### config.mk
export PLATFORM = ihp-sg13g2
export DESIGN_NAME = pipeline_stall_ctrl
export DESIGN_NICKNAME = d
export VERILOG_FILES = /design/src/rtl/pipeline_stall_ctrl_pkg.sv /design/src/rtl/pipeline_stall_ctrl_sat_counter.sv /design/src/rtl/pipeline_stall_ctrl.sv
export SDC_FILE = /design/constraint.sdc
export NUM_CORES = 1
export LEC_CHECK = 0
export ABC_AREA = 1
export BUFFER_PORTS_ARGS = -buffer_cell sg13g2_buf_1
export CAP_MARGIN = 20
export CELL_PAD_IN_SITES_DETAIL_PLACEMENT = 0
export CELL_PAD_IN_SITES_GLOBAL_PLACEMENT = 1
export CORE_MARGIN = 20
export CORE_UTILIZATION = 38
export CTS_CLUSTER_DIAMETER = 60
export DETAILED_ROUTE_END_ITERATION = 8
export GPL_TIMING_DRIVEN = 0
export PLACE_DENSITY_LB_ADDON = 0.1
export SETUP_SLACK_MARGIN = 0.1
export SYNTH_ARGS = -nofsm -noshare
export SYNTH_HDL_FRONTEND = slang
export SYNTH_SLANG_ARGS = --single-unit
### constraint.sdc
create_clock -name clk -period 3.6 [get_ports clk]
set_clock_uncertainty 0.15 [all_clocks]
set_input_delay 0.18 -clock clk [delete_from_list [all_inputs] [get_ports clk]]
set_output_delay 0.18 -clock clk [all_outputs]
set_load 0.03 [all_outputs]
### src/rtl/pipeline_stall_ctrl_pkg.sv
// Shared types for the rv32i stall/flush controller: FSM state encoding and
// the per-stage enable/flush bundle driven toward the datapath.
package pipeline_stall_ctrl_pkg;

  typedef enum logic [1:0] {
    RUN   = 2'd0,
    IWAIT = 2'd1,
    DWAIT = 2'd2
  } stall_ctrl_state_t;

  typedef struct packed {
    logic pc_write;
    logic pc_redirect;
    logic redir_save;
    logic if_id_write;
    logic if_id_flush;
    logic id_ex_write;
    logic id_ex_flush;
    logic ex_mem_write;
    logic mem_wb_write;
    logic mem_wb_flush;
  } pipe_en_t;

  // Free-running pipe: every register loads, nothing is squashed.
  localparam pipe_en_t PIPE_EN_RUN = '{
    pc_write:     1'b1,
    pc_redirect:  1'b0,
    redir_save:   1'b0,
    if_id_write:  1'b1,
    if_id_flush:  1'b0,
    id_ex_write:  1'b1,
    id_ex_flush:  1'b0,
    ex_mem_write: 1'b1,
    mem_wb_write: 1'b1,
    mem_wb_flush: 1'b0
  };

endpackage

### src/rtl/pipeline_stall_ctrl_sat_counter.sv
// Saturating up-counter for performance events; sticks at all-ones instead of
// wrapping so a long run never reports a misleadingly small count.
module sat_counter #(
  parameter int WIDTH = 32
) (
  input  logic             clk,
  input  logic             rst,
  input  logic             inc_i,
  output logic [WIDTH-1:0] cnt_o
);

  localparam logic [WIDTH-1:0] ONE = {{(WIDTH-1){1'b0}}, 1'b1};

  logic [WIDTH-1:0] cnt_q;
  logic [WIDTH-1:0] cnt_d;

  always_comb begin
    cnt_d = cnt_q;
    if (inc_i && (cnt_q != {WIDTH{1'b1}})) begin
      cnt_d = cnt_q + ONE;
    end
  end

  always_ff @(posedge clk or posedge rst) begin
    if (rst) begin
      cnt_q <= '0;
    end else begin
      cnt_q <= cnt_d;
    end
  end

  assign cnt_o = cnt_q;

endmodule

### src/rtl/pipeline_stall_ctrl.sv
// Stall/flush controller for the 5-stage rv32i pipe: arbitrates memory waits,
// mispredict redirects and load-use hazards into per-stage enables.
module pipeline_stall_ctrl
  import pipeline_stall_ctrl_pkg::*;
#(
  parameter int CNT_WIDTH = 32
) (
  input  logic                 clk,
  input  logic                 rst,
  input  logic                 ld_use_stall_i,
  input  logic                 imem_req_i,
  input  logic                 imem_resp_i,
  input  logic                 dmem_req_i,
  input  logic                 dmem_resp_i,
  input  logic                 br_mispredict_i,
  output logic                 pc_write_o,
  output logic                 pc_redirect_o,
  output logic                 redir_save_o,
  output logic                 if_id_write_o,
  output logic                 if_id_flush_o,
  output logic                 id_ex_write_o,
  output logic                 id_ex_flush_o,
  output logic                 ex_mem_write_o,
  output logic                 mem_wb_write_o,
  output logic                 mem_wb_flush_o,
  output logic [CNT_WIDTH-1:0] stall_cnt_o,
  output logic [CNT_WIDTH-1:0] flush_cnt_o
);

  stall_ctrl_state_t state_q, state_d;
  logic              squash_pend_q, squash_pend_d;
  pipe_en_t          en, en_o;
  logic              flush_inc;
  logic              dmem_wait, fetch_wait, squash_ret;

  assign dmem_wait  = dmem_req_i & ~dmem_resp_i;
  assign fetch_wait = imem_req_i & ~imem_resp_i;
  // A wrong-path fetch can only be pending while we are parked in a wait state.
  assign squash_ret = squash_pend_q & imem_req_i & imem_resp_i & (state_q != RUN);

  always_comb begin
    en            = PIPE_EN_RUN;
    state_d       = RUN;
    squash_pend_d = squash_pend_q;
    flush_inc     = 1'b0;
    if (dmem_wait) begin
      en.pc_write     = 1'b0;
      en.if_id_write  = 1'b0;
      en.id_ex_write  = 1'b0;
      en.ex_mem_write = 1'b0;
      en.mem_wb_write = 1'b0;
      en.mem_wb_flush = 1'b1;
      state_d         = DWAIT;
    end else begin
      if (fetch_wait) begin
        state_d = IWAIT;
      end
      if (br_mispredict_i) begin
        flush_inc      = 1'b1;
        en.if_id_flush = 1'b1;
        en.id_ex_flush = 1'b1;
        if (fetch_wait) begin
          // PC is busy with the in-flight fetch; park the target and drop that fetch later.
          en.pc_write    = 1'b0;
          en.redir_save  = 1'b1;
          squash_pend_d  = 1'b1;
        end else begin
          en.pc_redirect = 1'b1;
          squash_pend_d  = 1'b0;
        end
      end else if (fetch_wait) begin
        en.pc_write    = 1'b0;
        en.if_id_flush = 1'b1;
      end else if (squash_ret) begin
        en.if_id_flush = 1'b1;
        en.pc_redirect = 1'b1;
        squash_pend_d  = 1'b0;
      end else if (ld_use_stall_i) begin
        en.pc_write    = 1'b0;
        en.if_id_write = 1'b0;
        en.id_ex_flush = 1'b1;
      end
    end
  end

  always_ff @(posedge clk or posedge rst) begin
    if (rst) begin
      state_q       <= RUN;
      squash_pend_q <= 1'b0;
    end else begin
      state_q       <= state_d;
      squash_pend_q <= squash_pend_d;
    end
  end

  assign en_o = rst ? PIPE_EN_RUN : en;

  assign pc_write_o     = en_o.pc_write;
  assign pc_redirect_o  = en_o.pc_redirect;
  assign redir_save_o   = en_o.redir_save;
  assign if_id_write_o  = en_o.if_id_write;
  assign if_id_flush_o  = en_o.if_id_flush;
  assign id_ex_write_o  = en_o.id_ex_write;
  assign id_ex_flush_o  = en_o.id_ex_flush;
  assign ex_mem_write_o = en_o.ex_mem_write;
  assign mem_wb_write_o = en_o.mem_wb_write;
  assign mem_wb_flush_o = en_o.mem_wb_flush;

  sat_counter #(.WIDTH(CNT_WIDTH)) u_stall_cnt (
    .clk   (clk),
    .rst   (rst),
    .inc_i (~en_o.pc_write),
    .cnt_o (stall_cnt_o)
  );

  sat_counter #(.WIDTH(CNT_WIDTH)) u_flush_cnt (
    .clk   (clk),
    .rst   (rst),
    .inc_i (flush_inc & ~rst),
    .cnt_o (flush_cnt_o)
  );

endmodule

==> run_results.csv, run 1 <==
group,metric,value,unit
floorplan,die-width,168.0,um
route,dr.first_iter.drc_count,111,
clock_tree,cts_made_buffers,17,
clock_tree,clockBufferDepth,2,
critical_path,crit_path_max_fanout,8,
yosys,yosysUniqueCellTypes,22,
placed_design,port_buffers,81,
finish,utilization,0.4803,
clock_tree,clkTransAtPathRegs,0.03,ns
route,avgRoutedWirePerCell,22.39,um
sta,setup_violations,0,
clock_tree,h-tree-depth,4,
clock_tree,clkSinkCount,67,
sta,max_freq,0.3121,GHz
yosys,mappedNetlistArea,6225,um^2
floorplan,die_h,168.0,um
clock_tree,cts_tree,"built",
yosys,yosys.area.top_type,"dfrbpq_1",
yosys,synth_warnings,1,
global_routing,grt_pass1_wl,19420,um
floorplan,die-area,28220,um^2
route,drc_errors,0,
route,routed_wl,12130,um
clock_tree,clk_latency,0.33,ns
run_status,status,"finished, violations left",
pwr,ir_drop,0.002273,V
yosys,yosysTopAreaCellShare,0.5273,
global_routing,grt_pass1_vias,3012,
placed_design,gp_congestion,0.5366,
global_routing,overflow,0,
pwr,power_density,253.1,nW/um^2
yosys,synth_area_leaders,"dfrbpq_1 (53%), nand2_1 (8.3%), xnor2_1 (7.7%), o21ai_1 (7.0%), nor2_1 (4.7%)",
pwr,power,1.936,mW
critical_path,crit_path_start,"u_flush_cnt.cnt_o[0]",
sta,rsz0062_at_grt,"no",
finish,layout-drive-gt1-share,0.07749,
yosys,syn-instance-count,390,
finish,syn_to_final_growth,22.88,%
yosys,ys_seq_area_frac,0.5273,
sta,final-max-slew-violation-count,0,
critical_path,worstPathArrival,3.26,ns
critical_path,worst_setup_path_end_kind,"flop",
floorplan,io_pins,82,
run_status,violations,"fanout limit",
sta,drv_fanout,1,
yosys,ys.flop_type,"dfrbpq_1",
sta,hold_viol,0,
yosys,synth-seq-cells,67,
yosys,yosys-top-cells-count,"nand2_1 (71), dfrbpq_1 (67), o21ai_1 (48)",
global_routing,grt.total_usage,0.06155,
sta,fin_tns_setup,0,ns
floorplan,core_area,15930,um^2
sta,fin_crit_sh,0.8901,
sta,max_slew_margin,0.8810,
yosys,synth_most_common_cell,"nand2_1",
floorplan,taps,0,
clock_tree,root_buffer,"buf_4",
floorplan,start_util,0.3909,
sta,min_period,3.204,ns
sta,worst_pin_slew,0.2983,ns
critical_path,cp-start-kind,"flop",
yosys,synth_nets,398,
floorplan,num_rows,33,
min_path,hold_start,"imem_req_i",
placed_design,dp_hpwl,9307,um
route,dr.pass1.iters,4,
route,vias,2893,
yosys,syn_avg_cell_area,15.96,um^2
finish,diodes,0,
global_routing,grt_max_degree,17,
global_routing,antenna_found_initial,0,
critical_path,required,3.66,ns
critical_path,worstSetupPathType,"flop to flop",
pwr,power.leakage,548.8,nW
critical_path,r2r-start,"u_flush_cnt.cnt_o[0]",
min_path,min_path_type,"input port to flop",
job,max-cap-violations,0,
finish,nNetsFinal,539,
route,via_per_inst,5.338,
route,drtAntennaViolNets,0,
[layout by cell type (no fill, tap or decap), types with 2 or more instances in the layout]
cell           synthesis  routed
nand2_1               71      70
buf_8                  4      20
buf_2                  2      11
dlygate4sd3_1          0       5
buf_1                  5     112
buf_4                  0       2
nand2b_1               7       7
o21ai_1               48      48
nand2_2                2       3
xor2_1                15      15
nor3_1                 2       2
nand3_1               16      16
a21oi_1                7       7
inv_1                 45      58
xnor2_1               33      33
nor3_2                 5       5
nand4_1                8       8
nor2b_1                9       9
dfrbpq_1              67      67
nor2_1                40      39
[metal layers]
layer	up-vias	GRT usage	routed length, um
Metal4	0	0	91
Metal5	-	0	0
Metal1	1590	-	-
Metal3	19	0.1015	5625
Metal2	1284	0.1503	6418
[worst max-delay path, stage by stage (launching register included)]
cell	delay, ns
dfrbpq_1	0.23
nand2_2	0.09
nor3_2	0.14
nand4_1	0.23
nor3_2	0.19
nand4_1	0.15
buf_2	0.11
nor3_2	0.15
nand4_1	0.15
buf_2	0.11
nor3_2	0.12
nand4_1	0.11
buf_2	0.11
nor3_2	0.17
nand4_1	0.17
nand2_2	0.09
buf_8	0.09
buf_2	0.14
buf_8	0.11
buf_1	0.17
o21ai_1	0.10
[report_power, final]
group,total [mW],internal (mW),switching (mW)
Combinational,0.233,0.0792,0.154
Clock,0.566,0.345,0.220
Sequential,1.14,1.09,0.0440
Total,1.94,1.52,0.418
[through the flow]
step	setup WS, ns	instances	hold WS [ns]	instance area [um^2]
after floorplan	0.7879	390	0.1173	6225
after global placement	0.2832	471	0.1367	6813
after detailed placement	-0.1705	491	0.1360	6958
after CTS	0.1417	530	0.1063	7533
after global routing	0.09017	542	0.1344	7650
final	0.3958	542	0.1222	7650
[flip-flops by register name (all words and copies together), names as in the netlist]
| register | count |
|---|---|
| u_flush_cnt.cnt_o | 32 |
| state_q | 2 |
| u_stall_cnt.cnt_o | 32 |
| squash_pend_q | 1 |
[worst paths after layout]
check | slack [ns] | cells past startpoint | end
worst max-delay path | 0.40 | 20 | u_flush_cnt.cnt_o[9]
worst min-delay path | 0.12 | 6 | squash_pend_q
worst max register to register | 0.40 | 20 | u_flush_cnt.cnt_o[9]
worst min register to register | 0.14 | 1 | u_stall_cnt.cnt_o[30]
max in group asynchronous | 2.62 | 5 | u_flush_cnt.cnt_o[4]
min in group asynchronous | 0.13 | 3 | u_stall_cnt.cnt_o[14]
[area by class of cell]
class                      count  area, um^2
timing repair buffer         122       954.4
inverter                      45       244.9
fill                         961        8277
clock buffer                  17       391.9
clock inverter                13       70.76
multi-input combinational    267        2556
buffer                        11       148.8
sequential                    67        3282
[kinds of logic after synthesis]
logic type | after synthesis | share of synthesized area
flops | 67 | 0.5273
compound gates | 57 | 0.08452
xor+xnor | 48 | 0.1119
buf+inv | 56 | 0.06325
simple gates | 162 | 0.2131
[timing repair]
item,4_1_cts,5_1_grt
pin swaps,3,6
resized for setup,0,8
cloned,0,0
hold endpoints to repair,3,0
hold buffers,5,0
setup buffers,4,12
setup endpoints to repair,20,46
Note: power is estimated with default switching activity, not from simulation.
==> inputs of run 2 (changes only) <==
--- a/config.mk
+++ b/config.mk
@@ -15,6 +15,7 @@
 export CTS_CLUSTER_DIAMETER = 60
 export DETAILED_ROUTE_END_ITERATION = 8
 export GPL_TIMING_DRIVEN = 0
+export MAX_ROUTING_LAYER = Metal4
 export PLACE_DENSITY_LB_ADDON = 0.1
 export SETUP_SLACK_MARGIN = 0.1
 export SYNTH_ARGS = -nofsm -noshare
==> run 2 against run 1 <==
Effect of this change: sequential share of layout area unchanged; via count about the same; global-route usage rose by 2.4 points; the flow still finishes with violations (fanout limit).
==> run_results.csv, run 2 (synthesis results as in run 1) <==
group,metric,value,unit
route,drtAntennaViolNets,0,
finish,syn_to_final_growth,22.88,%
critical_path,required,3.66,ns
critical_path,worst_setup_path_end_kind,"flop",
route,via_per_inst,5.336,
clock_tree,clk_latency,0.33,ns
sta,final-max-slew-violation-count,0,
pwr,power_density,252.8,nW/um^2
placed_design,placed_area,6958,um^2
min_path,min_path_cells,6,
floorplan,core_area,15930,um^2
finish,layout-drive-gt1-share,0.07749,
floorplan,taps,0,
critical_path,rr_endpoint,"u_flush_cnt.cnt_o[9]",
sta,fin_crit_sh,0.8973,
global_routing,grt_pass1_vias,3041,
critical_path,r2r_setup_slack,0.37,ns
route,dr.first_iter.drc_count,122,
run_status,violations,"fanout limit",
clock_tree,clkSinkCount,67,
route,vias,2892,
global_routing,grt_pass1_wl,19440,um
finish,mostFrequentLayoutCells,"buf_1 (112), nand2_1 (70), dfrbpq_1 (67), inv_1 (58), o21ai_1 (48)",
clock_tree,cts_made_buffers,17,
finish,multiInputGateArea,2556,um^2
sta,min_period,3.230,ns
sta,drv_fanout,1,
finish,utilization,0.4803,
sta,max_freq,0.3096,GHz
pwr,power.leakage,548.8,nW
clock_tree,cts_tree,"built",
sta,hold_viol,0,
finish,final_cells,542,
sta,worst_pin_slew,0.3042,ns
pwr,power.share.clock,0.292,
pwr,seqPwrFrac,0.587,
route,dr.pass1.iters,4,
floorplan,die-width,168.0,um
floorplan,io_pins,82,
finish,regArea,3282,um^2
route,avgRoutedWirePerCell,22.40,um
global_routing,overflow,0,
sta,fin_tns_setup,0,ns
finish,nNetsFinal,539,
global_routing,grt.total_usage,0.08521,
clock_tree,root_buffer,"buf_4",
pwr,p_int,1.518,mW
finish,final_common_cell,"buf_1",
sta,whs,0.1276,ns
floorplan,die-area,28220,um^2
finish,fin_area,7650,um^2
critical_path,cp-start-kind,"flop",
route,routed_wl,12140,um
critical_path,rr_worst_depth,20,
route,drc_errors,0,
pwr,netSwitchingFraction,0.2150,
finish,diodes,0,
critical_path,r2r-start,"u_flush_cnt.cnt_o[0]",
critical_path,crit_path_max_fanout,8,
sta,max_slew_margin,0.8787,
clock_tree,h-tree-depth,4,
placed_design,gp_congestion,0.6664,
critical_path,worstPathArrival,3.29,ns
job,max-cap-violations,0,
clock_tree,clkTransAtPathRegs,0.03,ns
run_status,status,"finished, violations left",
finish,n_fill_cell,961,
global_routing,antenna_found_initial,0,
pwr,p_sw,0.4159,mW
pwr,ir_drop,0.002268,V
placed_design,port_buffers,81,
pwr,power_frac_comb,0.121,
min_path,hold_start,"imem_req_i",
global_routing,grt_max_degree,17,
placed_design,dp.cells,491,
placed_design,dp_hpwl,9307,um
sta,rsz0062_at_grt,"no",
min_path,hold_end,"squash_pend_q",
sta,setup_violations,0,
floorplan,start_util,0.3909,
floorplan,num_rows,33,
floorplan,die_h,168.0,um
clock_tree,clockBufferDepth,2,
critical_path,worstSetupPathType,"flop to flop",
min_path,min_path_type,"input port to flop",
[run 2: cell counts in the layout (fill, tap and decap cells not counted)]
No cell type changed its count.
[run 2: worst max path at each step]
stage / from / end / cells past startpoint
2_1_floorplan: u_flush_cnt.cnt_o[0] / u_flush_cnt.cnt_o[4] / 16
3_3_place_gp: u_stall_cnt.cnt_o[0] / u_stall_cnt.cnt_o[5] / 21
3_5_place_dp: u_flush_cnt.cnt_o[0] / u_flush_cnt.cnt_o[12] / 17
4_1_cts: u_flush_cnt.cnt_o[0] / u_flush_cnt.cnt_o[2] / 19
5_1_grt: u_flush_cnt.cnt_o[0] / u_flush_cnt.cnt_o[1] / 20
6_report: u_flush_cnt.cnt_o[0] / u_flush_cnt.cnt_o[9] / 20
[run 2: final cells by class]
type / instances / share of cell area
Buffer: 11 / 0.01945
Clock buffer: 17 / 0.05123
Clock inverter: 13 / 0.009250
Inverter: 45 / 0.03202
Multi-Input combinational cell: 267 / 0.3342
Sequential cell: 67 / 0.4291
Timing Repair Buffer: 122 / 0.1248
[run 2: worst max-delay path, stage by stage (launching register included)]
cell and delay, ns:
dfrbpq_1 0.23, nand2_2 0.09, nor3_2 0.14, nand4_1 0.24
nor3_2 0.19, nand4_1 0.15, buf_2 0.11, nor3_2 0.16
nand4_1 0.15, buf_2 0.11, nor3_2 0.12, nand4_1 0.11
buf_2 0.11, nor3_2 0.16, nand4_1 0.18, nand2_2 0.09
buf_8 0.09, buf_2 0.14, buf_8 0.11, buf_1 0.17
o21ai_1 0.10
[run 2: stage by stage]
step | setup slack [ns] | total power, mW
4_1_cts | 0.1417 | 1.954
3_3_place_gp | 0.2832 | 1.378
5_1_grt | 0.09020 | 2.012
3_5_place_dp | -0.1705 | 1.383
6_report | 0.3695 | 1.934
2_1_floorplan | 0.7879 | 1.300
[run 2: power groups by stage]
| stage | combinational (mW) | clock [mW] | sequential (mW) |
|---|---|---|---|
| after floorplan | 0.100 | 0 | 1.20 |
| after global placement | 0.226 | 0 | 1.15 |
| after detailed placement | 0.233 | 0 | 1.15 |
| after CTS | 0.237 | 0.578 | 1.14 |
| after global routing | 0.255 | 0.611 | 1.15 |
| final | 0.233 | 0.565 | 1.14 |
[run 2: what timing repair did]
action / CTS / global route
setup buffers: 4 / 12
gates resized for setup: 0 / 8
endpoints found under the setup margin: 20 / 46
pin swaps: 3 / 6
endpoints found under the hold margin: 3 / 0
hold buffers: 5 / 0
cloned: 0 / 0
[run 2: routing by layer]
metal / wire, um / GRT usage
Metal2: 6400 / 0.1481
Metal3: 5623 / 0.1022
Metal4: 115 / 0
Metal5: 0 / -
==> inputs of run 3 (changes only) <==
--- a/config.mk
+++ b/config.mk
@@ -12,7 +12,7 @@
 export CELL_PAD_IN_SITES_GLOBAL_PLACEMENT = 1
 export CORE_MARGIN = 20
 export CORE_UTILIZATION = 38
-export CTS_CLUSTER_DIAMETER = 60
+export CTS_CLUSTER_DIAMETER = 30
 export DETAILED_ROUTE_END_ITERATION = 8
 export GPL_TIMING_DRIVEN = 0
 export MAX_ROUTING_LAYER = Metal4
@@ -20,4 +20,5 @@
 export SETUP_SLACK_MARGIN = 0.1
 export SYNTH_ARGS = -nofsm -noshare
 export SYNTH_HDL_FRONTEND = slang
+export SYNTH_HIERARCHICAL = 1
 export SYNTH_SLANG_ARGS = --single-unit
==> run 3 against run 2 <==
Effect of this change: die area is 11% higher; the flow still finishes with violations (fanout limit); largest power group unchanged; critical endpoint is now u_flush_cnt/cnt_o[14]; setup slack better by 0.32 ns; power is 2.1% lower.
==> run_results.csv, run 3 <==
group,metric,value,unit
yosys,synth_most_common_cell,"nand2_1",
yosys,synth_nets,507,
yosys,syn-instance-count,499,
clock_tree,h-tree-depth,4,
pwr,netSwitchingFraction,0.2129,
yosys,synth-seq-cells,67,
finish,syn_to_final_growth,18.97,%
finish,multiInputGateArea,3431,um^2
finish,nNetsFinal,641,
route,wl_metal4,86,um
pwr,seqPwrFrac,0.586,
floorplan,taps,0,
clock_tree,clkTransAtPathRegs,0.03,ns
placed_design,gp_congestion,0.6438,
sta,max_slew_margin,0.8738,
clock_tree,cts_resized,0,
route,vias,3571,
route,via_per_inst,5.545,
route,drtAntennaViolNets,0,
placed_design,port_buffers,81,
min_path,min_path_type,"input port to flop",
pwr,p_int,1.490,mW
floorplan,die_h,177.0,um
floorplan,start_util,0.3952,
critical_path,rr_worst_depth,16,
floorplan,num_rows,35,
yosys,ys_seq_area_frac,0.4605,
floorplan,io_pins,82,
sta,fin_tns_setup,0,ns
finish,regArea,3282,um^2
critical_path,r2r_setup_slack,0.69,ns
critical_path,crit_path_max_fanout,8,
global_routing,antenna_found_initial,0,
finish,diodes,0,
route,dr_wl_metal3,7364,um
clock_tree,clkSinkCount,67,
critical_path,max_stage_delay,0.27,ns
yosys,synth_warnings,5,
pwr,ir_drop,0.002478,V
sta,worst_pin_slew,0.3165,ns
yosys,syn_avg_cell_area,14.28,um^2
finish,layout-drive-gt1-share,0.07764,
floorplan,die-area,31310,um^2
critical_path,worst_setup_path_end_kind,"flop",
run_status,violations,"fanout limit",
clock_tree,clk_latency,0.33,ns
critical_path,worstPathArrival,2.97,ns
yosys,yosysTopAreaCellShare,0.4605,
yosys,synth_compound_area_frac,0.01909,
yosys,ys.flop_type,"dfrbpq_1",
route,wl_metal2,7482,um
finish,mostFrequentLayoutCells,"nand2_1 (159), buf_1 (127), dfrbpq_1 (67), nand3_1 (66), inv_1 (49)",
global_routing,grt_pass1_wl,24430,um
clock_tree,cts_made_buffers,17,
job,max-cap-violations,0,
pwr,power.leakage,627.9,nW
sta,min_period,2.908,ns
critical_path,slowest_stage,"nand4_1",
sta,hold_viol,0,
yosys,synthMuxAreaShare,0,
route,dr.pass1.iters,4,
yosys,yosysUniqueCellTypes,26,
critical_path,cp-endpoint,"u_flush_cnt/cnt_o[14]",
sta,rsz0062_at_grt,"no",
pwr,power_frac_comb,0.112,
finish,n_fill_cell,1113,
clock_tree,cts_tree,"built",
placed_design,dp_hpwl,11570,um
sta,fin_crit_sh,0.8079,
sta,max_freq,0.3438,GHz
yosys,synth_comb_area_leader,"simple AND/OR/NAND/NOR gates",
global_routing,grt_pass1_vias,3846,
yosys,yosys-top-cells-count,"nand2_1 (159), dfrbpq_1 (67), nand3_1 (66)",
yosys,synth_area_leaders,"dfrbpq_1 (46%), nand2_1 (16%), nand3_1 (8.4%), xnor2_1 (6.5%), nand4_1 (3.1%)",
yosys,yosys.area.top_type,"dfrbpq_1",
critical_path,r2r-start,"u_flush_cnt/cnt_o[1]",
sta,final-max-slew-violation-count,0,
critical_path,rr_endpoint,"u_flush_cnt/cnt_o[14]",
sta,drv_fanout,1,
yosys,synth_xor_area_frac,0.09369,
pwr,power_density,223.3,nW/um^2
finish,final_common_cell,"nand2_1",
route,drc_errors,0,
critical_path,required,3.66,ns
finish,utilization,0.4701,
pwr,power.share.clock,0.302,
clock_tree,root_buffer,"buf_4",
route,avgRoutedWirePerCell,23.19,um
global_routing,overflow,0,
floorplan,die-width,177.0,um
sta,setup_violations,0,
critical_path,crit_chain,"nand2_2, nor3_2, nand4_1, nor3_2, nand4_1, nor3_1, nand4_1, nor3_1, nand4_1, buf_2, buf_1, nand2_1, buf_1, buf_1, nand2_1, nand2_1",
critical_path,crit_path_start,"u_flush_cnt/cnt_o[1]",
global_routing,grt.total_usage,0.09489,
run_status,status,"finished, violations left",
pwr,p_sw,0.4031,mW
critical_path,critical_path.most_common_cell,"nand4_1",
yosys,mappedNetlistArea,7127,um^2
critical_path,worstSetupPathType,"flop to flop",
global_routing,grt_max_degree,17,
yosys,synth-simple-area-share,0.3686,
clock_tree,clockBufferDepth,2,
critical_path,cp-start-kind,"flop",
route,routed_wl,14930,um
route,dr.first_iter.drc_count,114,
floorplan,core_area,18040,um^2
[run 3: logic make-up (layout without fill, tap and decap cells)]
logic type | after synthesis | after routing
simple gates | 308 | 308
flops | 67 | 67
xor+xnor | 46 | 46
compound gates | 15 | 15
buf+inv | 63 | 208
[run 3: timing repair]
item	in CTS	in global routing
hold buffers	6	0
setup buffers	0	0
endpoints found under the setup margin	0	0
hold endpoints to repair	6	0
[run 3: worst max-delay path: cells and delay by family (launching register included)]
family | cells | cell delay, ns
simple gates | 12 | 1.81
buf+inv | 4 | 0.60
flops | 1 | 0.24
[run 3: stage by stage]
step                power [mW]  instances  instance area (um^2)  setup slack (ns)  hold slack, ns
global route             1.976        644                  8479            0.3078         0.02442
finish                   1.894        644                  8479            0.6916         0.03541
global placement         1.321        580                  7715            0.9486          0.1264
floorplan                1.259        499                  7127             1.373          0.1135
detailed placement       1.333        608                  7918            0.6721          0.1336
CTS                      1.918        644                  8479            0.6344         0.01648
[run 3: power by group through the flow]
stage                     clock [mW]  sequential (mW)  combinational, mW
after floorplan                    0             1.15              0.104
after global placement             0             1.12              0.202
after detailed placement           0             1.12              0.213
after CTS                      0.591             1.11              0.218
after global routing           0.625             1.11              0.237
final                          0.573             1.11              0.212
[run 3: worst min path at each step]
stage | start | to | slack (ns) | cells after the start
after floorplan | dmem_resp_i | state_q[1] | 0.11 | 1
after global placement | squash_pend_q | squash_pend_q | 0.13 | 2
after detailed placement | squash_pend_q | squash_pend_q | 0.13 | 2
after CTS | dmem_req_i | squash_pend_q | 0.02 | 7
after global routing | dmem_req_i | squash_pend_q | 0.02 | 7
final | dmem_req_i | squash_pend_q | 0.04 | 7
[run 3: final cells by class]
type	instances	share of cell area
Timing Repair Buffer	115	0.1049
Multi-Input combinational cell	369	0.4047
Clock buffer	17	0.04622
Sequential cell	67	0.3871
Buffer	22	0.01969
Inverter	41	0.02910
Clock inverter	13	0.008346
[run 3: per-layer routing]
metal	vias up	track usage	share of wire
Metal5	-	-	0
Metal2	1609	0.1584	0.50
Metal3	24	0.1188	0.49
Metal4	0	0	0.0058
Metal1	1938	-	-
